===== config.mk =====
export PLATFORM = ihp-sg13g2
export DESIGN_NAME = decode_stage
export DESIGN_NICKNAME = d
export VERILOG_FILES = /design/src/rtl/mips_pkg.sv /design/src/rtl/decode_reg_file.sv /design/src/rtl/decode_stage.sv
export SDC_FILE = /design/constraint.sdc
export NUM_CORES = 2
export LEC_CHECK = 0
export BUFFER_PORTS_ARGS = -buffer_cell sg13g2_buf_1
export CAP_MARGIN = 40
export CORE_MARGIN = 25
export CORE_UTILIZATION = 40
export CTS_CLUSTER_DIAMETER = 100
export DETAILED_ROUTE_END_ITERATION = 10
export GPL_TIMING_DRIVEN = 0
export PLACE_DENSITY = 0.58
export SLEW_MARGIN = 5
export SYNTH_ARGS = -nofsm -noshare
export SYNTH_HDL_FRONTEND = slang
export SYNTH_SLANG_ARGS = --single-unit

===== constraint.sdc =====
create_clock -name clk -period 41.2 [get_ports clk]
set_clock_uncertainty 0.05 [all_clocks]
set_input_delay 12.36 -clock clk [delete_from_list [all_inputs] [get_ports clk]]
set_output_delay 12.36 -clock clk [all_outputs]
set_load 0.005 [all_outputs]

===== src/rtl/mips_pkg.sv =====
// Shared decode definitions for the MIPS R2000 ID stage: ALU operation
// encoding, opcode/funct values, the control bundle carried into ID/EX,
// and the all-zero bubble.
package mips_pkg;

  // Exception handler address; the IF mux owns the actual redirect.
  localparam logic [31:0] EXC_VECTOR = 32'h4000_0040;
  localparam int          NREGS      = 32;

  typedef enum logic [3:0] {
    ALU_NOP  = 4'd0,
    ALU_ADD  = 4'd1,
    ALU_ADDU = 4'd2,
    ALU_SUB  = 4'd3,
    ALU_SUBU = 4'd4,
    ALU_AND  = 4'd5,
    ALU_OR   = 4'd6,
    ALU_XOR  = 4'd7,
    ALU_NOR  = 4'd8,
    ALU_SLT  = 4'd9,
    ALU_SLTU = 4'd10,
    ALU_SLL  = 4'd11,
    ALU_SRL  = 4'd12,
    ALU_SRA  = 4'd13,
    ALU_LUI  = 4'd14
  } alu_op_t;

  // Primary opcodes
  localparam logic [5:0] OP_RTYPE = 6'h00;
  localparam logic [5:0] OP_J     = 6'h02;
  localparam logic [5:0] OP_BEQ   = 6'h04;
  localparam logic [5:0] OP_BNE   = 6'h05;
  localparam logic [5:0] OP_ADDI  = 6'h08;
  localparam logic [5:0] OP_ADDIU = 6'h09;
  localparam logic [5:0] OP_SLTI  = 6'h0A;
  localparam logic [5:0] OP_SLTIU = 6'h0B;
  localparam logic [5:0] OP_ANDI  = 6'h0C;
  localparam logic [5:0] OP_ORI   = 6'h0D;
  localparam logic [5:0] OP_XORI  = 6'h0E;
  localparam logic [5:0] OP_LUI   = 6'h0F;
  localparam logic [5:0] OP_LW    = 6'h23;
  localparam logic [5:0] OP_SW    = 6'h2B;

  // R-type funct codes
  localparam logic [5:0] F_SLL  = 6'h00;
  localparam logic [5:0] F_SRL  = 6'h02;
  localparam logic [5:0] F_SRA  = 6'h03;
  localparam logic [5:0] F_JR   = 6'h08;
  localparam logic [5:0] F_ADD  = 6'h20;
  localparam logic [5:0] F_ADDU = 6'h21;
  localparam logic [5:0] F_SUB  = 6'h22;
  localparam logic [5:0] F_SUBU = 6'h23;
  localparam logic [5:0] F_AND  = 6'h24;
  localparam logic [5:0] F_OR   = 6'h25;
  localparam logic [5:0] F_XOR  = 6'h26;
  localparam logic [5:0] F_NOR  = 6'h27;
  localparam logic [5:0] F_SLT  = 6'h2A;
  localparam logic [5:0] F_SLTU = 6'h2B;

  // Control bundle handed to EX alongside the datapath values.
  typedef struct packed {
    alu_op_t alu_op;
    logic    reg_write;
    logic    mem_read;
    logic    mem_write;
    logic    mem_to_reg;
    logic    alu_src;
    logic    reg_dst;
  } ctrl_t;

  // A bubble does nothing downstream: no writes, no memory access.
  localparam ctrl_t BUBBLE = ctrl_t'(10'd0);

  function automatic logic [31:0] sext16(input logic [15:0] v);
    return {{16{v[15]}}, v};
  endfunction

endpackage


===== src/rtl/decode_reg_file.sv =====
// 32x32 register file for the ID stage: two combinational read ports,
// one synchronous write port, r0 hardwired to zero, and a same-cycle
// writeback bypass so ID sees a value written in the current cycle.
import mips_pkg::*;

module decode_reg_file (
  input  logic        clk,
  input  logic        rst,
  input  logic [4:0]  rs_addr,
  input  logic [4:0]  rt_addr,
  output logic [31:0] rs_data,
  output logic [31:0] rt_data,
  input  logic        wb_we,
  input  logic [4:0]  wb_addr,
  input  logic [31:0] wb_data
);

  logic [31:0] r_regs [0:NREGS-1];
  logic        w_wb_live;

  // A writeback to r0 is discarded everywhere, including the bypass.
  assign w_wb_live = wb_we && (wb_addr != 5'd0);

  // Storage: cleared on reset, written on the clock edge; r0 never written.
  always_ff @(posedge clk or posedge rst) begin
    if (rst) begin
      for (int i = 0; i < NREGS; i++) begin
        r_regs[i] <= 32'd0;
      end
    end else if (w_wb_live) begin
      r_regs[wb_addr] <= wb_data;
    end
  end

  // Read ports: r0 reads zero, then bypass, then stored value.
  always_comb begin
    rs_data = r_regs[rs_addr];
    rt_data = r_regs[rt_addr];
    if (rs_addr == 5'd0) begin
      rs_data = 32'd0;
    end else if (w_wb_live && (wb_addr == rs_addr)) begin
      rs_data = wb_data;
    end
    if (rt_addr == 5'd0) begin
      rt_data = 32'd0;
    end else if (w_wb_live && (wb_addr == rt_addr)) begin
      rt_data = wb_data;
    end
  end

endmodule


===== src/rtl/decode_stage.sv =====
// MIPS R2000 ID stage: instruction decode, load-use hazard detection,
// branch/jump resolution (single delay slot, no flush), reserved-instruction
// exception with a one-instruction squash, and the ID/EX pipeline register.
import mips_pkg::*;

module decode_stage (
  input  logic        clk,
  input  logic        rst,
  input  logic [31:0] pc_in,
  input  logic [31:0] inst_in,
  input  logic        wb_we,
  input  logic [4:0]  wb_addr,
  input  logic [31:0] wb_data,
  input  logic        ex_mem_read,
  input  logic [4:0]  ex_rt,
  output logic        hold_pc,
  output logic        hold_if,
  output logic        br,
  output logic [31:0] pc_branch,
  output logic        except,
  output logic [31:0] epc,
  output logic [31:0] id_pc,
  output logic [31:0] id_rs_data,
  output logic [31:0] id_rt_data,
  output logic [31:0] id_imm,
  output logic [4:0]  id_rs,
  output logic [4:0]  id_rt,
  output logic [4:0]  id_rd,
  output logic [3:0]  id_alu_op,
  output logic        id_reg_write,
  output logic        id_mem_read,
  output logic        id_mem_write,
  output logic        id_mem_to_reg,
  output logic        id_alu_src,
  output logic        id_reg_dst
);

  // Instruction fields
  logic [5:0]  w_op;
  logic [5:0]  w_funct;
  logic [4:0]  w_rs;
  logic [4:0]  w_rt;
  logic [4:0]  w_rd;
  logic [31:0] w_imm_sext;

  // Register file read data (already bypassed)
  logic [31:0] w_rs_data;
  logic [31:0] w_rt_data;

  // Decode results
  ctrl_t       w_ctrl;
  logic        w_valid;
  logic        w_is_branch;
  logic        w_br_taken;
  logic        w_uses_rt;
  logic [31:0] w_imm;
  logic [31:0] w_target;

  // Stage control
  logic        w_stall;
  logic        w_bubble;
  logic        w_except;
  logic        w_br;

  // State
  logic        r_squash;
  logic [31:0] r_epc;
  ctrl_t       r_ctrl;
  logic [31:0] r_pc;
  logic [31:0] r_rs_data;
  logic [31:0] r_rt_data;
  logic [31:0] r_imm;
  logic [4:0]  r_rs;
  logic [4:0]  r_rt;
  logic [4:0]  r_rd;

  assign w_op       = inst_in[31:26];
  assign w_rs       = inst_in[25:21];
  assign w_rt       = inst_in[20:16];
  assign w_rd       = inst_in[15:11];
  assign w_funct    = inst_in[5:0];
  assign w_imm_sext = sext16(inst_in[15:0]);

  decode_reg_file u_reg_file (
    .clk     (clk),
    .rst     (rst),
    .rs_addr (w_rs),
    .rt_addr (w_rt),
    .rs_data (w_rs_data),
    .rt_data (w_rt_data),
    .wb_we   (wb_we),
    .wb_addr (wb_addr),
    .wb_data (wb_data)
  );

  // Decode: control bundle, immediate, rt usage, branch condition and target.
  always_comb begin
    w_ctrl      = BUBBLE;
    w_valid     = 1'b1;
    w_is_branch = 1'b0;
    w_br_taken  = 1'b0;
    w_uses_rt   = 1'b0;
    w_imm       = w_imm_sext;
    w_target    = pc_in + {w_imm_sext[29:0], 2'b00};
    case (w_op)
      OP_RTYPE: begin
        w_ctrl.reg_write = 1'b1;
        w_ctrl.reg_dst   = 1'b1;
        w_uses_rt        = 1'b1;
        case (w_funct)
          F_ADD:  w_ctrl.alu_op = ALU_ADD;
          F_ADDU: w_ctrl.alu_op = ALU_ADDU;
          F_SUB:  w_ctrl.alu_op = ALU_SUB;
          F_SUBU: w_ctrl.alu_op = ALU_SUBU;
          F_AND:  w_ctrl.alu_op = ALU_AND;
          F_OR:   w_ctrl.alu_op = ALU_OR;
          F_XOR:  w_ctrl.alu_op = ALU_XOR;
          F_NOR:  w_ctrl.alu_op = ALU_NOR;
          F_SLT:  w_ctrl.alu_op = ALU_SLT;
          F_SLTU: w_ctrl.alu_op = ALU_SLTU;
          F_SLL:  w_ctrl.alu_op = ALU_SLL;
          F_SRL:  w_ctrl.alu_op = ALU_SRL;
          F_SRA:  w_ctrl.alu_op = ALU_SRA;
          F_JR: begin
            w_ctrl      = BUBBLE;
            w_uses_rt   = 1'b0;
            w_is_branch = 1'b1;
            w_br_taken  = 1'b1;
            w_target    = w_rs_data;
          end
          default: begin
            w_ctrl    = BUBBLE;
            w_uses_rt = 1'b0;
            w_valid   = 1'b0;
          end
        endcase
      end
      OP_J: begin
        w_is_branch = 1'b1;
        w_br_taken  = 1'b1;
        w_target    = {pc_in[31:28], inst_in[25:0], 2'b00};
      end
      OP_BEQ: begin
        w_is_branch = 1'b1;
        w_uses_rt   = 1'b1;
        w_br_taken  = (w_rs_data == w_rt_data);
      end
      OP_BNE: begin
        w_is_branch = 1'b1;
        w_uses_rt   = 1'b1;
        w_br_taken  = (w_rs_data != w_rt_data);
      end
      OP_ADDI, OP_ADDIU, OP_SLTI, OP_SLTIU: begin
        w_ctrl.reg_write = 1'b1;
        w_ctrl.alu_src   = 1'b1;
        case (w_op)
          OP_ADDI:  w_ctrl.alu_op = ALU_ADD;
          OP_ADDIU: w_ctrl.alu_op = ALU_ADDU;
          OP_SLTI:  w_ctrl.alu_op = ALU_SLT;
          default:  w_ctrl.alu_op = ALU_SLTU;
        endcase
      end
      OP_ANDI, OP_ORI, OP_XORI: begin
        w_ctrl.reg_write = 1'b1;
        w_ctrl.alu_src   = 1'b1;
        w_imm            = {16'd0, inst_in[15:0]};
        case (w_op)
          OP_ANDI: w_ctrl.alu_op = ALU_AND;
          OP_ORI:  w_ctrl.alu_op = ALU_OR;
          default: w_ctrl.alu_op = ALU_XOR;
        endcase
      end
      OP_LUI: begin
        w_ctrl.reg_write = 1'b1;
        w_ctrl.alu_src   = 1'b1;
        w_ctrl.alu_op    = ALU_LUI;
        w_imm            = {inst_in[15:0], 16'd0};
      end
      OP_LW: begin
        w_ctrl.reg_write  = 1'b1;
        w_ctrl.mem_read   = 1'b1;
        w_ctrl.mem_to_reg = 1'b1;
        w_ctrl.alu_src    = 1'b1;
        w_ctrl.alu_op     = ALU_ADD;
      end
      OP_SW: begin
        w_ctrl.mem_write = 1'b1;
        w_ctrl.alu_src   = 1'b1;
        w_ctrl.alu_op    = ALU_ADD;
        w_uses_rt        = 1'b1;
      end
      default: w_valid = 1'b0;
    endcase
  end

  // Load-use hazard: the lw result is not available until after EX/MEM.
  assign w_stall = ex_mem_read && (ex_rt != 5'd0) &&
                   ((ex_rt == w_rs) || ((ex_rt == w_rt) && w_uses_rt));

  // Stage arbitration: stall beats exception beats branch; a squashed
  // instruction raises neither and only becomes a bubble.
  always_comb begin
    w_except = 1'b0;
    w_br     = 1'b0;
    w_bubble = 1'b1;
    if (w_stall) begin
      w_bubble = 1'b1;
    end else if (r_squash) begin
      w_bubble = 1'b1;
    end else if (!w_valid) begin
      w_except = 1'b1;
    end else if (w_is_branch) begin
      w_br = w_br_taken;
    end else begin
      w_bubble = 1'b0;
    end
  end

  assign hold_pc   = w_stall;
  assign hold_if   = w_stall;
  assign br        = w_br;
  assign except    = w_except;
  assign pc_branch = w_target;

  // Squash flag and faulting PC; squash survives stalls until consumed.
  always_ff @(posedge clk or posedge rst) begin
    if (rst) begin
      r_squash <= 1'b0;
      r_epc    <= 32'd0;
    end else if (!w_stall) begin
      if (r_squash) begin
        r_squash <= 1'b0;
      end else if (w_except) begin
        r_squash <= 1'b1;
        r_epc    <= pc_in - 32'd4;
      end
    end
  end

  // ID/EX pipeline register: either the decoded instruction or a bubble.
  always_ff @(posedge clk or posedge rst) begin
    if (rst) begin
      r_ctrl    <= BUBBLE;
      r_pc      <= 32'd0;
      r_rs_data <= 32'd0;
      r_rt_data <= 32'd0;
      r_imm     <= 32'd0;
      r_rs      <= 5'd0;
      r_rt      <= 5'd0;
      r_rd      <= 5'd0;
    end else if (w_bubble) begin
      r_ctrl    <= BUBBLE;
      r_pc      <= 32'd0;
      r_rs_data <= 32'd0;
      r_rt_data <= 32'd0;
      r_imm     <= 32'd0;
      r_rs      <= 5'd0;
      r_rt      <= 5'd0;
      r_rd      <= 5'd0;
    end else begin
      r_ctrl    <= w_ctrl;
      r_pc      <= pc_in;
      r_rs_data <= w_rs_data;
      r_rt_data <= w_rt_data;
      r_imm     <= w_imm;
      r_rs      <= w_rs;
      r_rt      <= w_rt;
      r_rd      <= w_rd;
    end
  end

  assign epc           = r_epc;
  assign id_pc         = r_pc;
  assign id_rs_data    = r_rs_data;
  assign id_rt_data    = r_rt_data;
  assign id_imm        = r_imm;
  assign id_rs         = r_rs;
  assign id_rt         = r_rt;
  assign id_rd         = r_rd;
  assign id_alu_op     = r_ctrl.alu_op;
  assign id_reg_write  = r_ctrl.reg_write;
  assign id_mem_read   = r_ctrl.mem_read;
  assign id_mem_write  = r_ctrl.mem_write;
  assign id_mem_to_reg = r_ctrl.mem_to_reg;
  assign id_alu_src    = r_ctrl.alu_src;
  assign id_reg_dst    = r_ctrl.reg_dst;

endmodule

==> reports/qor.csv <==
metric;value;unit
dpl cell area;0.1237;mm^2
Final Hold Vio Count;0;
Hold EP;epc[18]$_DFFE_PP0P_;
Setup crit end kind;output port;
Pint;0.002809;W
Fmax;32.79;MHz
Metal4 wire len;76990;um
clock tree buffer depth;4;
status;finished with violations;
RD Place Congestion;0.6258;
number of synthesized register bits;1177;
Hold Crit Start;epc[18]$_DFFE_PP0P_;
Worst-Margin Slew;0.9705;ns
Leakage;10700;nW
Post-synth top flop;dfrbpq_1;
synthesized area;0.1161;mm^2
Layout Utilization;46.19;%
fin. max-slew vios;0;
Rel. slew slack;61.30;%
die area;0.3467;mm^2
Critical Path Source Type;input pin;
area grow syn2layout;14.87;%
Die Ht;588.8;um
Post-Syn Area per Cell;23.07;um^2
HP Class;reg2reg;
Final Instance Area;0.1334;mm^2
Tmin final;30.49;ns
RSZ-0062 raised after global routing;no;
CTS resizes;0;
Max Cap Violations;0;
Yosys top cell by area;dfrbpq_1;
fin nets;6288;
Pre-antenna DRT Iters;6;
syn nets;5144;
sw power;0.0007649;W
pwr/cell area;26.87;mW/mm^2
clock-pin slew on the worst setup and hold paths;0.02;ns
Yosys warning total;1;
Wirelength per Cell;82.68;um
initial cell density of the core;40.21;%
cell with the most instances after synthesis;dfrbpq_1;
VDD IR max;0.0005667;V
Ports;331;
TritonCTS Sinks;1177;
Core Box Area;0.2888;mm^2
vias per std cell;8.894;
Flop pwr share;53.5;%
row count;142;
Worst-Skew Late Latency;0.46;ns
Gate Count Post-Synth;5034;
DRT iter0 DRCs;7702;
Fill cells;15999;
WP data arrival;18.08;ns
vias in the first global route;51170;
post-synth top area share;49.65;%
Comb pwr share;14.6;%
routed via count;55233;
switching share of power;21.34;%
CTS buffer count;198;
antenna violations before repair;12;
register area share after synthesis;49.65;%
final setup violating endpoints;0;
Reg2Reg Capture Point;epc[0]$_DFFE_PP0P_;
post-CTS setup buffer count;0;
dpl hpwl;415000;um
critical path type;in2out;
hold bufs inserted after CTS;0;
DRC viols;0;
final wirelength;513500;um
worst reg-to-reg path cell count;10;
Post-DRT Antenna Nets;0;
Tap Cells;0;
share of cells above drive strength 1;8.204;%
reg2reg setup slack;39.17;ns
grt ovf;0;
DIE WIDTH;588.8;um
hold slack;0.2488;ns
Reg2Reg Launch Point;r_squash$_DFFE_PP0N_;
Hold Path Depth;2;
Tcrit/Tclk final;74.01;%
port buffer count;237;
largest cells by area after synthesis;dfrbpq_1 50%, mux2_1 16%, mux4_1 15%, buf_1 2.3%, o21ai_1 1.9%;
share of total power in the clock network;31.9;%
most frequent cells after synthesis;1,177 x dfrbpq_1, 1,028 x mux2_1, 472 x mux4_1;
pins over their fanout limit;3;
first-pass GRT wire length;638600;um
total track usage;18.44;%
WL Metal2;186700;um
htree depth;5;
root buf cell;buf_16;
post-synth cell types;36;
WL Metal3;230600;um
TritonCTS clock tree;done;
largest net degree at the start of global routing;17;
Critical Path RT;28.79;ns
crit-path max FO;8;
failing checks;max-fanout violations;
state kept, by name (all words and copies together), names as in the netlist, 5 cells and up:
register,count
id_rs_data,32
id_pc,32
id_rs,5
epc,32
id_rt_data,32
id_imm,32
u_reg_file.r_regs,992
id_rt,5
id_rd,5
placed cells by master, fill, tap and decap left out, types with 108 or more instances in the layout:
master    netlist  final
and2_1        108    108
dfrbpq_1     1177   1177
o21ai_1       238    238
buf_16          0    210
nor2_1        263    263
mux2_1       1028   1028
buf_2         127    127
a21oi_1       118    118
mux4_1        472    472
nand2_1       239    239
buf_1         375   1272
power by group through the flow:
stage | sequential, W | clock, W | combinational [W]
global route | 0.00193 | 0.00116 | 0.000539
detailed placement | 0.00192 | 0 | 0.000506
global placement | 0.00209 | 0 | 0.000468
floorplan | 0.00201 | 0 | 0.000324
finish | 0.00192 | 0.00114 | 0.000524
CTS | 0.00191 | 0.00112 | 0.000508
worst max path at each step:
stage,to,slack [ns],start,cells after the start
floorplan,epc[0]$_DFFE_PP0P_,8.89,rst,1
global placement,id_imm[10]$_DFF_PP0_,-0.40,rst,2
detailed placement,br,10.96,inst_in[16],20
CTS,br,10.96,inst_in[16],20
global route,br,10.66,inst_in[16],20
finish,br,10.71,inst_in[16],20
critical path, cell delays in order:
cell	delay [ns]
buf_4	0.07
buf_1	0.23
buf_4	0.20
buf_1	0.26
buf_4	0.25
buf_1	0.53
buf_4	0.35
buf_1	0.64
buf_8	0.26
buf_1	0.54
o21ai_1	0.19
a221oi_1	0.16
a22oi_1	0.40
xor2_1	0.31
nor4_1	0.36
nand4_1	0.15
nor4_1	0.29
mux2_1	0.23
a21o_1	0.11
buf_1	0.12
kinds of logic (layout without fill, tap and decap cells):
kind of cell	Yosys count	count (layout)	synth area share, %
xor gates and xnor gates	105	105	1.312
and+or+nand+nor	984	984	7.265
other	0	18	0
AOI/OAI and AO/OA	553	553	4.902
muxes	1500	1500	31.55
DFF	1177	1177	49.65
buffers and inverters	715	1873	5.327
layer usage:
| layer | share of wire [%] | track usage, % |
|---|---|---|
| Metal3 | 45 | 30.27 |
| Metal4 | 15 | 6.546 |
| Metal5 | 3.7 | 2.028 |
| Metal2 | 36 | 35.73 |
layout make-up:
class	instances	area, um^2	share of cell area (%)
inverters	101	551.6	0.4134
clock buffers	210	9526	7.140
repair buffers	944	7619	5.711
clock inverters	4	30.84	0.02312
flip-flops and latches	1177	57660	43.22
multi-input cells	3142	52290	39.20
plain buffers	614	5636	4.224
diodes	18	97.98	0.07344
through the flow:
| stage | setup slack [ns] | total power [W] | instances | TNS (ns) |
|---|---|---|---|---|
| 3_5_place_dp | 10.96 | 0.002424 | 5977 | 0 |
| 4_1_cts | 10.96 | 0.003532 | 6191 | 0 |
| 2_1_floorplan | 8.887 | 0.002332 | 5034 | 0 |
| 5_1_grt | 10.66 | 0.003625 | 6192 | 0 |
| 3_3_place_gp | -0.3952 | 0.002563 | 5271 | -40.25 |
| 6_report | 10.71 | 0.003584 | 6210 | 0 |
Note: power is estimated with default switching activity, not from simulation.
